**src/rtl/tlc_phase_sequencer_pkg.sv**
```systemverilog
// Shared state and light encodings for the phase sequencer and its round-robin picker.
package tlc_phase_sequencer_pkg;

   typedef enum logic [1:0] {
      ST_GREEN  = 2'd0,
      ST_YELLOW = 2'd1,
      ST_ALLRED = 2'd2,
      ST_WALK   = 2'd3
   } tlc_state_e;

   localparam logic [1:0] TLC_RED    = 2'b00;
   localparam logic [1:0] TLC_YELLOW = 2'b01;
   localparam logic [1:0] TLC_GREEN  = 2'b10;

   // Aspect shown by the active approach in a given state; every other approach is RED.
   function automatic logic [1:0] light_code(input tlc_state_e st);
      case (st)
         ST_GREEN:  light_code = TLC_GREEN;
         ST_YELLOW: light_code = TLC_YELLOW;
         default:   light_code = TLC_RED;
      endcase
   endfunction

endpackage

```
**src/rtl/tlc_next_phase.sv**
```systemverilog
// Combinational round-robin picker: first requesting approach after 'phase', else phase+1.
module tlc_next_phase
   import tlc_phase_sequencer_pkg::*;
#(
   parameter int unsigned N_PHASES = 4,
   parameter int unsigned PW       = $clog2(N_PHASES)
) (
   input  logic [N_PHASES-1:0] req,
   input  logic [PW-1:0]       phase,
   output logic [PW-1:0]       nxt,
   output logic                found
);

   logic [PW-1:0] idx;

   always_comb begin
      nxt   = '0;
      found = 1'b0;
      idx   = '0;
      for (int unsigned k = 1; k <= N_PHASES; k++) begin
         idx = PW'((32'(phase) + k) % N_PHASES);
         if (!found && req[idx]) begin
            found = 1'b1;
            nxt   = idx;
         end
      end
      if (!found) begin
         nxt = PW'((32'(phase) + 32'd1) % N_PHASES);
      end
   end

endmodule

```
**src/rtl/tlc_phase_sequencer.sv**
```systemverilog
// Sensor-actuated N-approach traffic-light sequencer with gap-out and rest-in-green.
// Optional pedestrian walk interval is enabled by defining TLC_PED_EN.
module tlc_phase_sequencer
   import tlc_phase_sequencer_pkg::*;
#(
   parameter int unsigned N_PHASES     = 4,
   parameter int unsigned TW           = 8,
   parameter int unsigned T_GREEN_OFF  = 10,
   parameter int unsigned T_GREEN_PEAK = 20,
   parameter int unsigned T_MIN_GREEN  = 4,
   parameter int unsigned T_YELLOW     = 3,
   parameter int unsigned T_ALLRED     = 1,
   parameter int unsigned T_WALK       = 8,
   localparam int unsigned PW          = $clog2(N_PHASES)
) (
   input  logic                  clk,
   input  logic                  reset,
   input  logic                  tick,
   input  logic                  peak,
   input  logic [N_PHASES-1:0]   sensor,
   output logic [2*N_PHASES-1:0] lights,
   output logic [TW-1:0]         timer,
   output logic [PW-1:0]         phase,
   output logic [1:0]            state
`ifdef TLC_PED_EN
   ,
   input  logic                  ped_req,
   output logic                  walk
`endif
);

   localparam int unsigned MAX_DUR = (1 << TW) - 1;

   if (N_PHASES < 2 || N_PHASES > 8 ||
       T_GREEN_OFF  < 1 || T_GREEN_OFF  > MAX_DUR ||
       T_GREEN_PEAK < 1 || T_GREEN_PEAK > MAX_DUR ||
       T_MIN_GREEN  < 1 || T_MIN_GREEN  > T_GREEN_OFF || T_MIN_GREEN > T_GREEN_PEAK ||
       T_YELLOW     < 1 || T_YELLOW     > MAX_DUR ||
       T_ALLRED     < 1 || T_ALLRED     > MAX_DUR ||
       T_WALK       < 1 || T_WALK       > MAX_DUR) begin : g_bad_cfg
      $error("tlc_phase_sequencer: illegal parameter set");
   end

   tlc_state_e            state_q, state_d;
   logic [PW-1:0]         phase_q, phase_d;
   logic [TW-1:0]         timer_q, timer_d;
   logic [TW-1:0]         g_el_q, g_el_d;
   logic [N_PHASES-1:0]   req_q, req_d;
   logic [2*N_PHASES-1:0] lights_q, lights_d;
   logic                  peak_q, peak_d;

   logic [N_PHASES-1:0]   phase_mask, green_mask;
   logic [PW-1:0]         nxt;
   logic                  nxt_found;
   logic [TW:0]           g_next;
   logic                  other_req, leave, expire, gap_ok, phase_ok, state_ok;
   logic [TW-1:0]         green_time;

`ifdef TLC_PED_EN
   logic ped_q, ped_d;
`endif

   tlc_next_phase #(
      .N_PHASES (N_PHASES),
      .PW       (PW)
   ) u_next (
      .req   (req_q),
      .phase (phase_q),
      .nxt   (nxt),
      .found (nxt_found)
   );

   always_comb begin
      phase_mask = '0;
      green_mask = '0;
      for (int unsigned i = 0; i < N_PHASES; i++) begin
         phase_mask[i] = (phase_q == PW'(i));
         green_mask[i] = phase_mask[i] && (state_q == ST_GREEN);
      end
   end

   assign other_req  = |(req_q & ~phase_mask);
`ifdef TLC_PED_EN
   assign leave      = other_req | ped_q;
   assign state_ok   = 1'b1;
`else
   assign leave      = other_req;
   assign state_ok   = (state_q != ST_WALK);
`endif
   assign phase_ok   = (32'(phase_q) < N_PHASES);
   assign expire     = (timer_q == TW'(1));
   assign g_next     = {1'b0, g_el_q} + (TW+1)'(1);
   assign gap_ok     = (g_next >= (TW+1)'(T_MIN_GREEN)) && !sensor[phase_q];
   assign green_time = peak_q ? TW'(T_GREEN_PEAK) : TW'(T_GREEN_OFF);

   always_comb begin
      state_d = state_q;
      phase_d = phase_q;
      timer_d = timer_q;
      g_el_d  = g_el_q;
      peak_d  = peak_q;
      req_d   = req_q | (sensor & ~green_mask);
`ifdef TLC_PED_EN
      ped_d   = ped_q | ped_req;
`endif

      if (tick) begin
         case (state_q)
            ST_GREEN: begin
               g_el_d = g_el_q + TW'(1);
               if (leave && (expire || gap_ok)) begin
                  state_d = ST_YELLOW;
                  timer_d = TW'(T_YELLOW);
               end else if (expire) begin
                  timer_d = green_time;
                  g_el_d  = '0;
               end else begin
                  timer_d = timer_q - TW'(1);
               end
            end
            ST_YELLOW: begin
               if (expire) begin
                  state_d = ST_ALLRED;
                  timer_d = TW'(T_ALLRED);
               end else begin
                  timer_d = timer_q - TW'(1);
               end
            end
            ST_ALLRED: begin
               if (expire) begin
`ifdef TLC_PED_EN
                  if (ped_q) begin
                     state_d = ST_WALK;
                     timer_d = TW'(T_WALK);
                     ped_d   = 1'b0;
                  end else
`endif
                  begin
                     state_d = ST_GREEN;
                     phase_d = nxt;
                     peak_d  = peak;
                     timer_d = peak ? TW'(T_GREEN_PEAK) : TW'(T_GREEN_OFF);
                     g_el_d  = '0;
                     if (nxt_found) begin
                        req_d[nxt] = 1'b0;
                     end
                  end
               end else begin
                  timer_d = timer_q - TW'(1);
               end
            end
`ifdef TLC_PED_EN
            ST_WALK: begin
               if (expire) begin
                  state_d = ST_ALLRED;
                  timer_d = TW'(T_ALLRED);
               end else begin
                  timer_d = timer_q - TW'(1);
               end
            end
`endif
            default: ;
         endcase
      end

      // Corrupted state or phase recovers to a clean all-red interval regardless of tick.
      if (!state_ok || !phase_ok) begin
         state_d = ST_ALLRED;
         timer_d = TW'(T_ALLRED);
         if (!phase_ok) begin
            phase_d = PW'(N_PHASES - 1);
         end
      end

      for (int unsigned i = 0; i < N_PHASES; i++) begin
         lights_d[2*i +: 2] = (phase_d == PW'(i)) ? light_code(state_d) : TLC_RED;
      end
   end

   always_ff @(posedge clk) begin
      if (!reset) begin
         state_q  <= ST_ALLRED;
         phase_q  <= PW'(N_PHASES - 1);
         timer_q  <= TW'(T_ALLRED);
         g_el_q   <= '0;
         req_q    <= '0;
         lights_q <= '0;
         peak_q   <= 1'b0;
`ifdef TLC_PED_EN
         ped_q    <= 1'b0;
`endif
      end else begin
         state_q  <= state_d;
         phase_q  <= phase_d;
         timer_q  <= timer_d;
         g_el_q   <= g_el_d;
         req_q    <= req_d;
         lights_q <= lights_d;
         peak_q   <= peak_d;
`ifdef TLC_PED_EN
         ped_q    <= ped_d;
`endif
      end
   end

   assign lights = lights_q;
   assign timer  = timer_q;
   assign phase  = phase_q;
   assign state  = state_q;
`ifdef TLC_PED_EN
   assign walk   = (state_q == ST_WALK);
`endif

endmodule
```
**config.mk**
```make
export PLATFORM = asap7
export DESIGN_NAME = tlc_phase_sequencer
export DESIGN_NICKNAME = d
export VERILOG_FILES = /design/src/rtl/tlc_phase_sequencer_pkg.sv /design/src/rtl/tlc_next_phase.sv /design/src/rtl/tlc_phase_sequencer.sv
export SDC_FILE = /design/constraint.sdc
export NUM_CORES = 1
export LEC_CHECK = 0
export BUFFER_PORTS_ARGS = -buffer_cell BUFx2_ASAP7_75t_R
export CORE_MARGIN = 1
export CORE_UTILIZATION = 40
export CORNER = BC
export DETAILED_ROUTE_END_ITERATION = 8
export PLACE_DENSITY_LB_ADDON = 0.2
export SLEW_MARGIN = 15
export SYNTH_ARGS = -nofsm -noshare
export SYNTH_HDL_FRONTEND = slang
export SYNTH_SLANG_ARGS = --single-unit
```
**constraint.sdc**
```tcl
# times in ps, capacitances in fF
create_clock -name clk -period 485 [get_ports clk]
set_input_delay 0 -clock clk [delete_from_list [all_inputs] [get_ports clk]]
set_output_delay 0 -clock clk [all_outputs]
set_load 10 [all_outputs]
```
**asap7_excerpts/config.mk**
```make
# From asap7/config.mk (excerpt)
# A value set with ?= is a default, which the design's own settings replace.
export DONT_USE_CELLS          = *x1p*_ASAP7* *xp*_ASAP7*
export DONT_USE_CELLS          += SDF* ICG*
export PLACE_DENSITY ?= 0.60
export MIN_ROUTING_LAYER       ?= M2
export MIN_CLK_ROUTING_LAYER   ?= M4
export MAX_ROUTING_LAYER       ?= M7
```
**asap7_excerpts/tech.lef**
```lef
# From asap7/lef/asap7_tech_1x_201209.lef (excerpt)
LAYER M2
  TYPE ROUTING ;
  DIRECTION HORIZONTAL ;
  WIDTH 0.018 ;
  PITCH 0.045 0.036 ;
END M2
LAYER M3
  TYPE ROUTING ;
  DIRECTION VERTICAL ;
  PITCH 0.036 ;
  WIDTH 0.018 ;
END M3
LAYER M4
  TYPE ROUTING ;
  DIRECTION HORIZONTAL ;
  PITCH 0.048 ;
  WIDTH 0.024 ;
END M4
LAYER M5
  TYPE ROUTING ;
  DIRECTION VERTICAL ;
  PITCH 0.048 ;
  WIDTH 0.024 ;
END M5
LAYER M6
  TYPE ROUTING ;
  DIRECTION HORIZONTAL ;
  PITCH 0.064 ;
  WIDTH 0.032 ;
END M6
LAYER M7
  TYPE ROUTING ;
  DIRECTION VERTICAL ;
  PITCH 0.064 ;
  WIDTH 0.032 ;
  TYPE ROUTING ;
  DIRECTION VERTICAL ;
END M7
# From asap7/lef/asap7sc7p5t_28_R_1x_220121a.lef (excerpt)
SITE asap7sc7p5t
  CLASS CORE ;
  SIZE 0.054 BY 0.270 ;
END asap7sc7p5t
```
**asap7_excerpts/setRC.tcl**
```tcl
# From asap7/setRC.tcl (excerpt)
# kohm/um and fF/um, for estimates until the routed wires are extracted.
set_layer_rc -layer M2 -resistance 4.62311E-02 -capacitance 1.84542E-01
set_layer_rc -layer M3 -resistance 3.63251E-02 -capacitance 1.53955E-01
set_layer_rc -layer M4 -resistance 2.03083E-02 -capacitance 1.89434E-01
set_layer_rc -layer M5 -resistance 1.93005E-02 -capacitance 1.71593E-01
set_layer_rc -layer M6 -resistance 1.18619E-02 -capacitance 1.76146E-01
set_layer_rc -layer M7 -resistance 1.25311E-02 -capacitance 1.47030E-01
set_wire_rc -signal -resistance 3.23151E-02 -capacitance 1.73323E-01
set_wire_rc -clock -resistance 5.13971E-02 -capacitance 1.44549E-01
```
**asap7_excerpts/cells.lib**
```liberty
/* Excerpt of the cell library that the flow read, with its values unchanged. It holds, for a
   selection of cell families, the type with the most total area after synthesis (run 1). It also
   covers part of the worst setup path after synthesis (run 1). Some of that path's arcs have their
   delay table, with only the index points near the path's slews and loads. The other tables are
   samples, cut to their first index points. All files have the units and conditions of the first.
   Other cells, attributes and tables are omitted. */
/* asap7/lib/NLDM/asap7sc7p5t_AO_RVT_FF_nldm_211120.lib.gz */
library (asap7sc7p5t_AO_RVT_FF_nldm_211120) {
  delay_model : table_lookup;
  capacitive_load_unit (1,ff);
  leakage_power_unit : "1pW";
  time_unit : "1ps";
  voltage_unit : "1V";
  input_threshold_pct_fall : 50;
  input_threshold_pct_rise : 50;
  nom_temperature : 0;
  nom_voltage : 0.77;
  output_threshold_pct_fall : 50;
  output_threshold_pct_rise : 50;
  slew_lower_threshold_pct_fall : 10;
  slew_lower_threshold_pct_rise : 10;
  slew_upper_threshold_pct_fall : 90;
  slew_upper_threshold_pct_rise : 90;
  operating_conditions (PVT_0P77V_0C) {
    process : 1;
    temperature : 0;
    voltage : 0.77;
  }
  lu_table_template (delay_template_7x7_x1) {
    variable_1 : input_net_transition;
    variable_2 : total_output_net_capacitance;
  }
  cell (AO21x1_ASAP7_75t_R) {
    area : 0.08748;
    pin (Y) {
      direction : output;
      function : "(A1 * A2) + (B)";
      timing () {
        related_pin : "A2";
        timing_sense : positive_unate;
        timing_type : combinational;
        cell_fall (delay_template_7x7_x1) {
          index_1 ("5, 10, 20");
          index_2 ("0.72, 1.44, 2.88");
          values ( \
            "13.5205, 15.6911, 19.4653", \
            "14.8948, 17.0571, 20.8193", \
            "17.4909, 19.6835, 23.4778" \
          );
        }
      }
    }
    pin (A1) {
      direction : input;
      capacitance : 0.620008;
    }
    pin (A2) {
      direction : input;
      capacitance : 0.634173;
    }
    pin (B) {
      direction : input;
      capacitance : 0.634463;
    }
  }
}
/* asap7/lib/NLDM/asap7sc7p5t_INVBUF_RVT_FF_nldm_220122.lib.gz */
library (asap7sc7p5t_INVBUF_RVT_FF_nldm_211120) {
  lu_table_template (delay_template_7x7_x1) {
    variable_1 : input_net_transition;
    variable_2 : total_output_net_capacitance;
  }
  cell (BUFx6f_ASAP7_75t_R) {
    area : 0.1458;
    pin (Y) {
      direction : output;
      function : "A";
      timing () {
        related_pin : "A";
        timing_sense : positive_unate;
        timing_type : combinational;
        cell_fall (delay_template_7x7_x1) {
          index_1 ("5, 10, 20, 40");
          index_2 ("5.76, 11.52");
          values ( \
            "13.293, 16.0337", \
            "14.9841, 17.745", \
            "18.0847, 20.795", \
            "22.59, 25.426" \
          );
        }
      }
    }
    pin (A) {
      direction : input;
      capacitance : 1.33316;
    }
  }
  cell (INVx1_ASAP7_75t_R) {
    area : 0.04374;
    leakage_power () {
      value : 32.6162;
    }
    pin (Y) {
      direction : output;
      function : "!A";
    }
    pin (A) {
      direction : input;
      capacitance : 0.683716;
    }
  }
  cell (INVx2_ASAP7_75t_R) {
    area : 0.05832;
    pin (Y) {
      direction : output;
      function : "!A";
      timing () {
        related_pin : "A";
        timing_sense : negative_unate;
        timing_type : combinational;
        cell_fall (delay_template_7x7_x1) {
          index_1 ("10, 20, 40");
          index_2 ("5.76, 11.52");
          values ( \
            "11.1566, 17.8942", \
            "14.151, 21.0103", \
            "18.3764, 26.9845" \
          );
        }
      }
    }
    pin (A) {
      direction : input;
      capacitance : 1.32045;
    }
  }
}
/* asap7/lib/NLDM/asap7sc7p5t_OA_RVT_FF_nldm_211120.lib.gz */
library (asap7sc7p5t_OA_RVT_FF_nldm_211120) {
  cell (OA211x2_ASAP7_75t_R) {
    area : 0.11664;
    leakage_power () {
      value : 109.87;
    }
    pin (Y) {
      direction : output;
      function : "(A1 * B * C) + (A2 * B * C)";
    }
    pin (A1) {
      direction : input;
      capacitance : 0.541166;
    }
    pin (A2) {
      direction : input;
      capacitance : 0.570419;
    }
    pin (B) {
      direction : input;
      capacitance : 0.437017;
    }
    pin (C) {
      direction : input;
      capacitance : 0.447261;
    }
  }
}
/* asap7/lib/NLDM/asap7sc7p5t_SIMPLE_RVT_FF_nldm_211120.lib.gz */
library (asap7sc7p5t_SIMPLE_RVT_FF_nldm_250407) {
  lu_table_template (delay_template_7x7) {
    variable_1 : input_net_transition;
    variable_2 : total_output_net_capacitance;
  }
  cell (AND2x2_ASAP7_75t_R) {
    area : 0.08748;
    cell_leakage_power : 91.3895;
    leakage_power () {
      value : 91.3895;
    }
    pin (Y) {
      direction : output;
      function : "(A * B)";
    }
    pin (A) {
      direction : input;
      capacitance : 0.565527;
    }
    pin (B) {
      direction : input;
      capacitance : 0.577011;
    }
  }
  cell (AND2x4_ASAP7_75t_R) {
    area : 0.1458;
    pin (Y) {
      direction : output;
      function : "(A * B)";
      timing () {
        related_pin : "B";
        timing_sense : positive_unate;
        timing_type : combinational;
        cell_rise (delay_template_7x7) {
          index_1 ("5, 10, 20");
          index_2 ("2.88, 5.76, 11.52");
          values ( \
            "14.0492, 16.5452, 20.8609", \
            "15.5063, 17.9984, 22.314", \
            "18.0845, 20.5913, 24.9055" \
          );
        }
      }
    }
    pin (A) {
      direction : input;
      capacitance : 1.12829;
    }
    pin (B) {
      direction : input;
      capacitance : 1.0873;
    }
  }
  cell (NAND2x1_ASAP7_75t_R) {
    area : 0.08748;
    cell_leakage_power : 73.0228;
    leakage_power () {
      value : 73.0228;
    }
    pin (Y) {
      direction : output;
      function : "(!A) + (!B)";
    }
    pin (A) {
      direction : input;
      capacitance : 1.07898;
    }
    pin (B) {
      direction : input;
      capacitance : 1.08055;
    }
  }
  cell (OR4x1_ASAP7_75t_R) {
    area : 0.10206;
    pin (Y) {
      direction : output;
      function : "(A) + (B) + (C) + (D)";
      timing () {
        related_pin : "C";
        timing_sense : positive_unate;
        timing_type : combinational;
        cell_fall (delay_template_7x7) {
          index_1 ("5, 10");
          index_2 ("1.44, 2.88");
          values ( \
            "27.8934, 32.5978", \
            "28.7735, 33.4832" \
          );
        }
      }
    }
    pin (A) {
      direction : input;
      capacitance : 0.65693;
    }
    pin (B) {
      direction : input;
      capacitance : 0.613645;
    }
    pin (C) {
      direction : input;
      capacitance : 0.612334;
    }
    pin (D) {
      direction : input;
      capacitance : 0.630443;
    }
  }
  cell (XOR2x2_ASAP7_75t_R) {
    area : 0.16038;
    pin (Y) {
      direction : output;
      function : "(A * !B) + (!A * B)";
      timing () {
        related_pin : "B";
        timing_sense : non_unate;
        timing_type : combinational;
        cell_rise (delay_template_7x7) {
          index_1 ("10, 20, 40");
          index_2 ("1.44, 2.88");
          values ( \
            "25.3921, 28.0178", \
            "28.3523, 30.9757", \
            "32.7811, 35.3928" \
          );
        }
      }
    }
    pin (A) {
      direction : input;
      capacitance : 0.995826;
    }
    pin (B) {
      direction : input;
      capacitance : 1.08174;
    }
  }
}
/* asap7/lib/NLDM/asap7sc7p5t_SEQ_RVT_FF_nldm_220123.lib */
library (asap7sc7p5t_SEQ_RVT_FF_nldm_220123) {
  lu_table_template (delay_template_7x7) {
    variable_1 : input_net_transition;
    variable_2 : total_output_net_capacitance;
  }
  power_lut_template (passive_power_template_7x1) {
    variable_1 : input_transition_time;
  }
  cell (DFFHQNx1_ASAP7_75t_R) {
    area : 0.2916;
    leakage_power () {
      value : 150.698;
    }
    pin (QN) {
      direction : output;
      function : "IQN";
      timing () {
        related_pin : "CLK";
        timing_sense : non_unate;
        timing_type : rising_edge;
        cell_rise (delay_template_7x7) {
          index_1 ("5, 10");
          index_2 ("2.88, 5.76, 11.52");
          values ( \
            "42.5329, 51.6495, 67.6078", \
            "44.0722, 53.2093, 69.1807" \
          );
        }
      }
    }
    pin (CLK) {
      direction : input;
      capacitance : 0.52201;
      internal_power () {
        when : "(!D * !QN)";
        fall_power (passive_power_template_7x1) {
          index_1 ("5, 10, 20");
          values ( \
            "0.729938, 0.724046, 0.718802" \
          );
        }
      }
    }
    pin (D) {
      direction : input;
      capacitance : 0.62135;
    }
    ff (IQN,IQNN) {
      clocked_on : "CLK";
      next_state : "!D";
    }
  }
}
```
## Word level (Yosys, flattened, before mapping)

Index checks and enable logic that the tools add are counted.

- $mul: 0
- Div/mod/pow operators: 0
- Bitwise logic cells: 7
- $lt $le $gt $ge: 8
- Equality and inequality tests: 12
- Add/subtract/negate cells: 7
- Reductions and logical operators: 30
- Multiplexer cells: 46
- Shift operators: 0

Operators with widths:

| kind | count |
|---|---|
| 2-to-1 mux 8 bit | 7 |
| 2-to-1 mux 2 bit | 13 |
| one-hot mux 8 bit (3 select lines) | 1 |
| < comparator 2 x 3 -> 1 bit, second input constant | 6 |
| 2-to-1 mux 4 bit | 4 |
| one-hot mux 8 bit (2 select lines) | 1 |
| AND 4 bit | 3 |
| inverter 4 bit | 3 |
| AND reduction 2 bit | 6 |
| binary-select mux 1 bit (select 2 bit) | 5 |
| equality test 2 bit, second input constant | 5 |
| logical AND 1 bit | 10 |
| 2-to-1 mux 1 bit | 10 |
| 2-to-1 mux 5 bit | 2 |
| adder 8 x 1 -> 9 bit, second input constant | 1 |
| greater-or-equal comparator 9 x 3 -> 1 bit, second input constant | 1 |
| adder 8 x 1 -> 8 bit, second input constant | 1 |
| equality test 2 x 1 -> 1 bit, second input constant | 4 |
| equality test 8 x 1 -> 1 bit, second input constant | 1 |
| logical NOT 2 bit | 4 |
| subtractor 8 x 1 -> 8 bit, second input constant | 1 |
| one-hot mux 2 bit (3 select lines) | 1 |
| AND reduction 3 bit | 2 |
| adder 2 x 1 -> 2 bit, second input constant | 2 |
| 11 further kinds | 16 |

- ROM bits: 0
- Output and inout bits: 20
- Memories: 0
- Bits in latches: 0
- Logic and storage cells: 120
- Register bits: 33
- Input port bits: 8
- RAM bits: 0

## Longest topological paths before layout

Gate-level depths: netlist (run 1).

- Depth after elaboration: 24
- Depth in mapped cells: 9
- Gate-level depth less buffers: 6

## Cells and area by module

A second synthesis (run 1) with hierarchy kept.

- Cell total of the unflattened synthesis: 281
- Area total of the unflattened synthesis: 32.061 um^2

By module, submodules not included:

| module | cells each | area each (um^2) | seq. area each (um^2) | instances |
|---|---|---|---|---|
| tlc_phase_sequencer | 262 | 30.326 | 9.623 | 1 |
| tlc_next_phase | 19 | 1.735 | 0.000 | 1 |

## Worst setup path after synthesis (run 1)

No wires, ideal clock.

- Kind: register to register
- From: register timer_q[5] (netlist: timer[5])
- To: register g_el_q[7]
- Arrival time: 221.7 ps
- Setup slack: 248.4 ps
- Path buffers: 2
- Data required time: 470.1 ps
- Period minus slack after synthesis: 236.6 ps
- Stages on the path, launching flop included: 9
- Cells stage by stage: DFFHQNx1 -> INVx2 -> OR5x1 -> BUFx6f -> AO21x1 -> BUFx6f -> OR4x1 -> XOR2x2 -> AND2x4

- Cells in the longest elaborated chain, start to end: 5
- Elaborated cells between the ends (all ways): 8
- Those cells by class: 2 x eq/ne; 3 x mux; 3 x reduce/logical

Ends and longest elaborated chain:

| element | RTL line | text |
|---|---|---|
| start, declared | tlc_phase_sequencer.sv:46 | `logic [TW-1:0] timer_q, timer_d;` |
| start signal, assigned | tlc_phase_sequencer.sv:184 | `timer_q <= TW'(T_ALLRED);` |
| start signal, assigned | tlc_phase_sequencer.sv:195 | `timer_q <= timer_d;` |
| equality test 8 x 1 -> 1 bit (*) | tlc_phase_sequencer.sv:91 | `assign expire = (timer_q == TW'(1));` |
| logical OR 1 bit | tlc_phase_sequencer.sv:111 | `if (leave && (expire \|\| gap_ok)) begin` |
| logical AND 1 bit | tlc_phase_sequencer.sv:111 |  |
| 2-to-1 mux 8 bit | tlc_phase_sequencer.sv:111 |  |
| one-hot mux 8 bit (2 select lines) | tlc_phase_sequencer.sv:108 | `case (state_q)` |
| end signal, assigned | tlc_phase_sequencer.sv:196 | `g_el_q <= g_el_d;` |
| end, declared | tlc_phase_sequencer.sv:47 | `logic [TW-1:0] g_el_q, g_el_d;` |

Mark *: on every way between the ends. The rest lies on a longest branch, timed or not.
A chain may end at the register's enable or synchronous reset.

## Worst setup path after layout (run 1)

- From: register timer_q[6] (netlist: timer[6])
- To: register g_el_q[7]

The elaborated chain is that of the path after synthesis.

## Use of the excerpt's cells after synthesis (run 1)

Instances and area:

| cell type | count | area of all instances (um^2) |
|---|---|---|
| DFFHQNx1 | 33 | 9.623 |
| NAND2x1 | 24 | 2.100 |
| AND2x2 | 19 | 1.662 |
| INVx1 | 35 | 1.531 |
| OA211x2 | 11 | 1.283 |
| AO21x1 | 13 | 1.137 |
| BUFx6f | 3 | 0.437 |
| OR4x1 | 4 | 0.408 |
| INVx2 | 3 | 0.175 |
| XOR2x2 | 1 | 0.160 |
| AND2x4 | 1 | 0.146 |
| types not in the excerpt (26) | 108 | 11.839 |
| total | 255 | 30.501 |

## Slew, load and delay along the worst setup path after synthesis (run 1)

No wires, ideal clock.

- Kind: register to register
- Clock arrival at the launching flip-flop: 0.0 ps

Arc by arc:

| cell type | timing arc | transitions | input transition (ps) | load capacitance (fF) | arc delay (ps) |
|---|---|---|---|---|---|
| DFFHQNx1 | CLK to QN | rise to rise | 0.0 | 3.97 | 44.5 |
| INVx2 | A to Y | rise to fall | 32.0 | 10.52 | 23.2 |
| OR5x1 | B to Y | fall to fall | 31.4 | 1.33 | 35.7 |
| BUFx6f | A to Y | fall to fall | 15.0 | 7.82 | 17.5 |
| AO21x1 | A2 to Y | fall to fall | 10.2 | 1.33 | 16.8 |
| BUFx6f | A to Y | fall to fall | 10.7 | 6.06 | 15.4 |
| OR4x1 | C to Y | fall to fall | 8.6 | 1.71 | 29.4 |
| XOR2x2 | B to Y | fall to rise | 15.2 | 1.09 | 26.3 |
| AND2x4 | B to Y | rise to rise | 8.0 | 0.62 | 13.0 |

- Arrival time: 221.7 ps
- Data required time: 470.1 ps
- Setup slack: 248.4 ps

==> results of run 1 <==
## layout make-up
| cell class | instances | area [sq um] | area share (%) |
|---|---|---|---|
| multi-input combinational | 172 | 17.96 | 51.68 |
| sequential | 33 | 9.623 | 27.68 |
| timing repair buffer | 38 | 2.770 | 7.970 |
| tap | 64 | 1.866 | 5.369 |
| inverter | 38 | 1.706 | 4.908 |
| clock buffer | 8 | 0.8311 | 2.391 |
## flip-flops by register name (all words and copies together) (netlist names)
| name | flops |
|---|---|
| g_el_q | 8 |
| lights | 8 |
| timer | 8 |
| req_q | 4 |
| phase | 2 |
| state | 2 |
| peak_q | 1 |
## per-stage QoR
step	power (mW)	util, %	instance area, sq um	std cells
after floorplan	0.2315	-	30.50	255
final	0.3129	46.27	34.76	353
after global routing	0.3218	46.27	34.76	353
after global placement	0.2410	44.10	33.13	334
after detailed placement	0.2407	44.10	33.13	334
after CTS	0.3142	46.27	34.76	353
## worst max-delay path, cell delays in order (launching register included)
cell and delay [ps]:
DFFHQNx1 57, NAND2x1 9, OR5x1 57, AO21x1 40, OR4x1 35, XOR2x2 27, AND2x4 13
## cells by family (layout without fill, tap and decap cells)
group                  after synthesis  count (layout)  share of synthesized area, %
AO/OA/AOI/OAI                       61              61                         23.42
XOR/XNOR                             5               5                         2.629
buffers and inverters               50              84                         9.560
flip-flops                          33              33                         31.55
AND/OR/NAND/NOR                    106             106                         32.84
## worst max path at each step
stage               slack (ps)                     end             startpoint  cells after the start
floorplan                  248  g_el_q[7]$_SDFFE_PN0P_  timer[5]$_SDFFE_PN0P_                      8
global placement           238  g_el_q[7]$_SDFFE_PN0P_  timer[6]$_SDFFE_PN0P_                      6
detailed placement         235  g_el_q[7]$_SDFFE_PN0P_  timer[6]$_SDFFE_PN0P_                      6
CTS                        236  g_el_q[7]$_SDFFE_PN0P_  timer[6]$_SDFFE_PN0P_                      6
global route               229  g_el_q[7]$_SDFFE_PN0P_  timer[6]$_SDFFE_PN0P_                      6
finish                     236  g_el_q[7]$_SDFFE_PN0P_  timer[6]$_SDFFE_PN0P_                      6
## power breakdown
part / switching, mW / leakage, nW / internal, mW / total (mW)
Combinational: 0.0650 / 15.6 / 0.0469 / 0.112
Sequential: 0.0142 / 5.26 / 0.113 / 0.127
Clock: 0.0366 / 0.620 / 0.0376 / 0.0742
Total: 0.116 / 21.5 / 0.197 / 0.313
## routing by layer
layer  part of all wire (%)  vias to the layer above  track usage, %
M7                        0                        -               0
M6                        0                        0               0
M5                      2.6                        0           1.975
M4                      7.8                       21           2.080
M3                       46                      126           11.55
M2                       43                     1231           15.67
M1                        -                      950               -
## placed cells by master, fill, tap and decap left out, types with 4 or more instances in the layout
master,n
AND3x1,14
XNOR2x2,4
INVx1,35
OR4x1,4
OR3x1,14
NAND2x1,24
BUFx2,43
OAI21x1,7
AND4x1,11
AND2x2,19
AOI21x1,4
NOR2x1,7
OR2x2,4
OA21x2,12
DFFHQNx1,33
OA211x2,11
AO21x1,13
## synth_stat cells, drive strengths merged (7+ instances only)
| master | n | area (sq um) |
|---|---|---|
| INV | 38 | 1.706 |
| NAND2 | 24 | 2.100 |
| AND4 | 11 | 1.123 |
| OA21 | 12 | 1.225 |
| BUF | 12 | 1.210 |
| AO21 | 13 | 1.137 |
| AND2 | 20 | 1.808 |
| OR3 | 15 | 1.356 |
| NOR2 | 7 | 0.6124 |
| OA211 | 11 | 1.283 |
| DFFHQN | 33 | 9.623 |
| OAI21 | 7 | 0.8165 |
| AND3 | 14 | 1.225 |
## what timing repair did
item | CTS | global route
hold buffers | 11 | 0
hold endpoints to repair | 14 | 0
gates resized for setup | 0 | 0
==> flow_metrics.py, run 1 <==
metrics = {
    "status": {
        "status": "complete, no violations",
    },
    "critical_path": {
        "reg2reg_depth": 6,
        "endpoint_kind": "flop",
        "rrSetupSlack_ps": 236,
        "r2r_start": "timer[6]$_SDFFE_PN0P_",
        "path_max_fanout": 10,
        "cp_data_arrival_time_ps": 280,
        "r2r-end": "g_el_q[7]$_SDFFE_PN0P_",
        "critical_path.startpoint_type": "flop",
        "path_class": "flop to flop",
        "crit_required_ps": 516,
    },
    "clock_network": {
        "ctsLongestPathBuffers": 2,
        "h-tree-depth": 2,
        "clk_pin_slew_worst_paths_ps": 23,
        "cts_sinks": 33,
        "numCtsBuffers": 5,
        "clock_latency_ps": 39,
        "cts_setup_buffers": 0,
        "tritoncts": "built",
        "cts-root-buf": "BUFx2",
    },
    "yosys": {
        "synth_nets": 263,
        "yosysUniqueCellTypes": 37,
        "syn-mean-instance-area_sq_um": 0.1196,
        "synth_flop_cell": "DFFHQNx1",
        "synth-async-reset-ratio_pct": 0,
        "ys_seq_elements": 33,
        "synth.cell_area_sq_um": 30.50,
        "seq_area_frac_synth_pct": 31.55,
        "yosys_warnings": 1,
        "synthCells": 255,
    },
    "route": {
        "wl_m2_microns": 246,
        "drc": 0,
        "vias": 2328,
        "ant_nets": 0,
        "dr_wl_m4_microns": 45,
        "wl_microns": 577,
        "post_drt_wl_per_cell_microns": 1.635,
        "wl_m3_microns": 268,
        "viasPerCell": 6.595,
        "drt_iter0_drc": 40,
        "first_pass_iters": 3,
    },
    "power_and_ir_drop": {
        "p_per_area_nw_per_um2": 9003,
        "cellLeakagePower_nw": 21.51,
        "ir_drop_v": 0.001953,
    },
    "die": {
        "placementRows": 32,
        "die_area_sq_um": 115.2,
        "io_pins": 28,
        "start_util_pct": 40.61,
        "floorplan.core_area_sq_um": 75.12,
        "die_x_microns": 10.73,
        "die-height_microns": 10.73,
    },
    "timing": {
        "slew_viol_final": 0,
        "tightest_slew_ps": 91.74,
        "fin_worst_skew_ps": 3.627,
        "finalCritPeriodShare_pct": 51.42,
        "period_needed_ps": 249.4,
        "holdWs_ps": 3.630,
        "setup_tns_ps": 0,
        "finalHoldViolations": 0,
        "rsz0062_at_grt": "no",
        "setup_viol_count_final": 0,
        "setup_ws_ps": 235.6,
        "clock.fmax_mhz": 4010,
        "slew_headroom_pct": 71.33,
    },
    "worst_hold_path": {
        "hold_end": "lights[0]$_SDFF_PN0_",
        "hold_class": "primary input to flop",
        "hold_start": "reset",
        "whs_path_depth": 3,
    },
    "global_route": {
        "grt_pass1_vias": 2033,
        "grt_pass1_wl_microns": 937,
        "grt_max_degree": 22,
        "gr-total-overflow": 0,
        "gr-usage-all-layers_pct": 6.379,
    },
    "cells_and_area": {
        "antennaDiodeCount": 0,
        "syn_to_final_growth_pct": 13.96,
        "drive_gt1_share_pct": 37.02,
        "fill_cells": 409,
        "fin_nets": 296,
    },
    "placed_design": {
        "dp_slack_ps": 235.1,
        "dp_hpwl_microns": 424.3,
        "io_buffers": 27,
        "place_congestion": 0.5437,
    },
    "job": {
        "max_cap_violations": 0,
    },
}
No activity file was read; power rests on OpenSTA's default activity.
==> inputs of run 2 (changes only) <==
Clock period 485 ps to 200 ps, I/O delays scaled along.
==> flow_metrics.py, run 2 (same netlist as run 1, synthesis figures left out) <==
metrics = {
    "route": {
        "wl_microns": 640,
        "ant_nets": 0,
        "drc": 0,
        "viasPerCell": 6.262,
        "vias": 2555,
        "post_drt_wl_per_cell_microns": 1.569,
        "first_pass_iters": 3,
        "drt_iter0_drc": 44,
    },
    "cells_and_area": {
        "fin_area_sq_um": 40.50,
        "final_cell_mix": "BUFx3 (49), BUFx2 (43), INVx1 (33)",
        "instances_no_fill": 408,
        "drive_gt1_share_pct": 49.42,
        "syn_to_final_growth_pct": 32.79,
        "final_util_pct": 53.92,
        "fin_nets": 351,
        "mostFrequentLayoutCell": "BUFx3",
        "antennaDiodeCount": 0,
    },
    "die": {
        "floorplan.core_area_sq_um": 75.12,
        "placementRows": 32,
        "die_area_sq_um": 115.2,
        "io_pins": 28,
        "die_x_microns": 10.73,
        "start_util_pct": 40.61,
        "die-height_microns": 10.73,
    },
    "timing": {
        "slew_headroom_pct": 82.06,
        "finalCritPeriodShare_pct": 102.4,
        "setup_viol_count_final": 9,
        "setup_ws_ps": -4.795,
        "rsz0062_at_grt": "yes",
        "finalHoldViolations": 0,
        "setup_tns_ps": -14.99,
        "fin_worst_skew_ps": 3.632,
        "period_needed_ps": 204.8,
        "clock.fmax_mhz": 4883,
        "holdWs_ps": 3.617,
        "tightest_slew_ps": 57.41,
        "slew_viol_final": 0,
    },
    "critical_path": {
        "critical_path.startpoint_type": "flop",
        "crit_required_ps": 232,
        "r2r_start": "phase[0]$_SDFF_PN1_",
        "cp_data_arrival_time_ps": 236,
        "path_max_fanout": 5,
        "r2r-end": "lights[4]$_SDFF_PN0_",
        "path_class": "flop to flop",
        "rrSetupSlack_ps": -5,
        "reg2reg_depth": 8,
        "endpoint_kind": "flop",
    },
    "clock_network": {
        "clk_pin_slew_worst_paths_ps": 25,
        "tritoncts": "built",
        "h-tree-depth": 2,
        "cts_sinks": 33,
        "clock_latency_ps": 39,
        "ctsLongestPathBuffers": 2,
        "numCtsBuffers": 5,
        "cts-root-buf": "BUFx2",
    },
    "placed_design": {
        "dp_slack_ps": -3.958,
        "io_buffers": 27,
        "place_congestion": 0.5315,
        "dpl-instance-area_sq_um": 37.72,
        "dpl.cell_count": 382,
        "dp_hpwl_microns": 479,
    },
    "power_and_ir_drop": {
        "p_per_area_nw_per_um2": 22990,
        "ir_drop_v": 0.005763,
        "cellLeakagePower_nw": 28.50,
        "report.power.total_uw": 931.1,
    },
    "global_route": {
        "gr-usage-all-layers_pct": 7.095,
        "grt_max_degree": 22,
        "gr-total-overflow": 0,
        "grt_pass1_vias": 2345,
        "grt_pass1_wl_microns": 1036,
    },
    "status": {
        "status": "complete, but fails checks",
        "violations": "setup timing",
    },
    "worst_hold_path": {
        "hold_start": "reset",
        "whs_path_depth": 3,
        "hold_class": "primary input to flop",
        "hold_end": "lights[0]$_SDFF_PN0_",
    },
    "job": {
        "max_cap_violations": 0,
    },
}
==> run 2: cell count changes in the layout (fill, tap and decap cells not counted), moves of 2 or more <==
cell,change
BUFx6f,+5
AO21x1,-2
AO21x2,+2
INVx3,+2
DFFHQNx1,-4
INVx1,-2
DFFHQNx2,+4
BUFx3,+49
==> run 2: where the power goes <==
| part | leakage, nW | switching (mW) | internal, mW |
|---|---|---|---|
| combinational | 22.0 | 0.192 | 0.182 |
| clock | 1.13 | 0.0944 | 0.167 |
| sequential | 5.42 | 0.0210 | 0.274 |
==> run 2: layout make-up <==
type                    count  area, sq um
fillers                   416        34.61
multi-input cells         172        17.99
flip-flops and latches     33        9.681
repair buffers             93        7.902
well taps                  64        1.866
inverters                  38        1.793
clock buffers               8        1.268
==> run 2: worst max path at each step <==
stage	slack, ps	start	to
after floorplan	-28	timer[5]$_SDFFE_PN0P_	g_el_q[7]$_SDFFE_PN0P_
after global placement	-4	timer[2]$_SDFFE_PN0P_	lights[4]$_SDFF_PN0_
after detailed placement	-4	timer[2]$_SDFFE_PN0P_	lights[4]$_SDFF_PN0_
after CTS	-2	phase[0]$_SDFF_PN1_	lights[1]$_SDFF_PN0_
after global routing	-10	phase[0]$_SDFF_PN1_	lights[5]$_SDFF_PN0_
final	-5	phase[0]$_SDFF_PN1_	lights[4]$_SDFF_PN0_
==> run 2: what timing repair did <==
item,4_1_cts,5_1_grt
setup buffers,3,4
endpoints found under the hold margin,13,0
pin swaps,11,18
hold buffers,10,0
setup endpoints to repair,10,19
cloned,0,1
gates resized for setup,1,3
==> run 2: metal layers <==
layer | vias up | wire length, microns | track usage (%)
M7 | - | 0 | 0
M3 | 123 | 295 | 13.76
M5 | 0 | 16 | 1.975
M4 | 20 | 49 | 2.116
M2 | 1352 | 279 | 16.75
M6 | 0 | 0 | 0
M1 | 1060 | - | -
==> run 2: worst max-delay path, stage by stage, from the launching register on <==
cell and delay, ps:
DFFHQNx1 44, BUFx6f 18, BUFx6f 14, BUFx6f 12, AO32x1 24, OAI21x1 15, AO32x1 29, AND3x1 23
AND2x2 16
==> inputs of run 3 (changes only) <==
Settings changed: CORE_UTILIZATION 40 to 41, SKIP_CTS_REPAIR_TIMING from default to 1.
==> flow_metrics.py, run 3 (same netlist as run 1, synthesis figures left out) <==
metrics = {
    "power_and_ir_drop": {
        "cellLeakagePower_nw": 27.67,
        "p_per_area_nw_per_um2": 21680,
        "ir_drop_v": 0.004879,
    },
    "clock_network": {
        "numCtsBuffers": 5,
        "clk_pin_slew_worst_paths_ps": 25,
        "clock_latency_ps": 38,
        "h-tree-depth": 2,
        "ctsLongestPathBuffers": 2,
        "cts-root-buf": "BUFx2",
        "cts_sinks": 33,
        "tritoncts": "built",
    },
    "placed_design": {
        "io_buffers": 27,
        "place_congestion": 0.5338,
        "dpl.cell_count": 378,
        "dp_hpwl_microns": 481.1,
        "dp_slack_ps": -6.663,
    },
    "route": {
        "ant_nets": 0,
        "first_pass_iters": 3,
        "wl_m3_microns": 304,
        "vias": 2516,
        "wl_microns": 642,
        "wl_m2_microns": 256,
        "drt_iter0_drc": 41,
        "post_drt_wl_per_cell_microns": 1.601,
        "viasPerCell": 6.274,
        "drc": 0,
        "dr_wl_m4_microns": 63,
    },
    "critical_path": {
        "path_max_fanout": 6,
        "crit_start": "timer[5]$_SDFFE_PN0P_",
        "path_delay_family": "simple AND/OR/NAND/NOR gates",
        "crit_required_ps": 231,
        "cp.depth": 6,
        "cp_cell_sequence": "INVx4, OR5x2, OR3x1, AO32x1, INVx1, AND4x1",
        "critical_path.startpoint_type": "flop",
        "cp_data_arrival_time_ps": 234,
        "cpMaxStageDelayCell": "DFFHQNx2",
        "critical_path_buf_inv_count": 2,
        "max_stage_delay_ps": 50,
        "path_class": "flop to flop",
        "endpoint_kind": "flop",
        "r2r_start": "timer[5]$_SDFFE_PN0P_",
        "reg2reg_depth": 6,
    },
    "global_route": {
        "grt_pass1_vias": 2217,
        "grt_pass1_wl_microns": 986,
        "gr-usage-all-layers_pct": 6.815,
        "grt_max_degree": 23,
        "gr-total-overflow": 0,
    },
    "cells_and_area": {
        "drive_gt1_share_pct": 48.97,
        "fin_nets": 346,
        "instances_no_fill": 401,
        "final_cell_mix": "BUFx3 (49), BUFx2 (43), INVx1 (33)",
        "final_util_pct": 55.24,
        "mostFrequentLayoutCell": "BUFx3",
        "syn_to_final_growth_pct": 30.16,
        "antennaDiodeCount": 0,
    },
    "worst_hold_path": {
        "hold_class": "primary input to flop",
        "whs_path_depth": 3,
        "hold_start": "reset",
    },
    "timing": {
        "rsz0062_at_grt": "yes",
        "slew_headroom_pct": 84.18,
        "slew_viol_final": 0,
        "holdWs_ps": 2.196,
        "finalCritPeriodShare_pct": 101.6,
        "finalHoldViolations": 0,
        "fin_worst_skew_ps": 3.133,
        "setup_ws_ps": -3.221,
        "period_needed_ps": 203.2,
        "clock.fmax_mhz": 4921,
        "setup_tns_ps": -7.764,
        "tightest_slew_ps": 50.63,
        "setup_viol_count_final": 4,
    },
    "die": {
        "io_pins": 28,
        "die-height_microns": 10.63,
        "die_x_microns": 10.63,
        "placementRows": 31,
        "die_area_sq_um": 112.9,
        "start_util_pct": 42.44,
        "floorplan.core_area_sq_um": 71.86,
    },
    "job": {
        "max_cap_violations": 0,
    },
    "status": {
        "status": "complete, but fails checks",
        "violations": "setup timing",
    },
}
[run 3: path summary, 6_finish.rpt]
kind / end / slack (ps)
worst max-delay path: lights[1]$_SDFF_PN0_ / -3
worst min-delay path: lights[1]$_SDFF_PN0_ / 2
worst max register to register: lights[1]$_SDFF_PN0_ / -3
worst min register to register: g_el_q[6]$_SDFFE_PN0P_ / 48
[run 3: report_power, final]
group | total [mW] | internal (mW) | switching, mW
clock network | 0.198 | 0.107 | 0.0906
logic | 0.371 | 0.177 | 0.194
registers | 0.292 | 0.274 | 0.0178
[run 3: cell type report]
class | count | area (sq um)
inverter | 38 | 1.793
fill | 399 | 32.16
tap | 62 | 1.808
timing repair buffer | 88 | 7.275
sequential | 33 | 9.681
clock buffer | 8 | 0.9040
multi-input combinational | 172 | 18.24
[run 3: through the flow]
step                power (mW)  area [sq um]
finish                  0.8608         39.70
global route            0.8845         39.70
CTS                     0.8424         38.27
detailed placement      0.6516         37.37
global placement        0.6516         37.37
floorplan               0.5637         30.66
[run 3: per-layer routing]
metal  global-route usage (%)  vias to the layer above  part of all wire [%]
M7                          0                        -                     0
M6                          0                        0                     0
M5                      2.341                        0                   2.8
M4                      2.612                       19                   9.8
M3                      12.70                      139                    47
M2                      15.64                     1308                    40
M1                          -                     1050                     -
[run 3: worst reg2reg max path, stage by stage (launching register included)]
cell,delay [ps]
DFFHQNx2,50
INVx4,6
OR5x2,46
OR3x1,26
AO32x1,32
INVx1,13
AND4x1,23
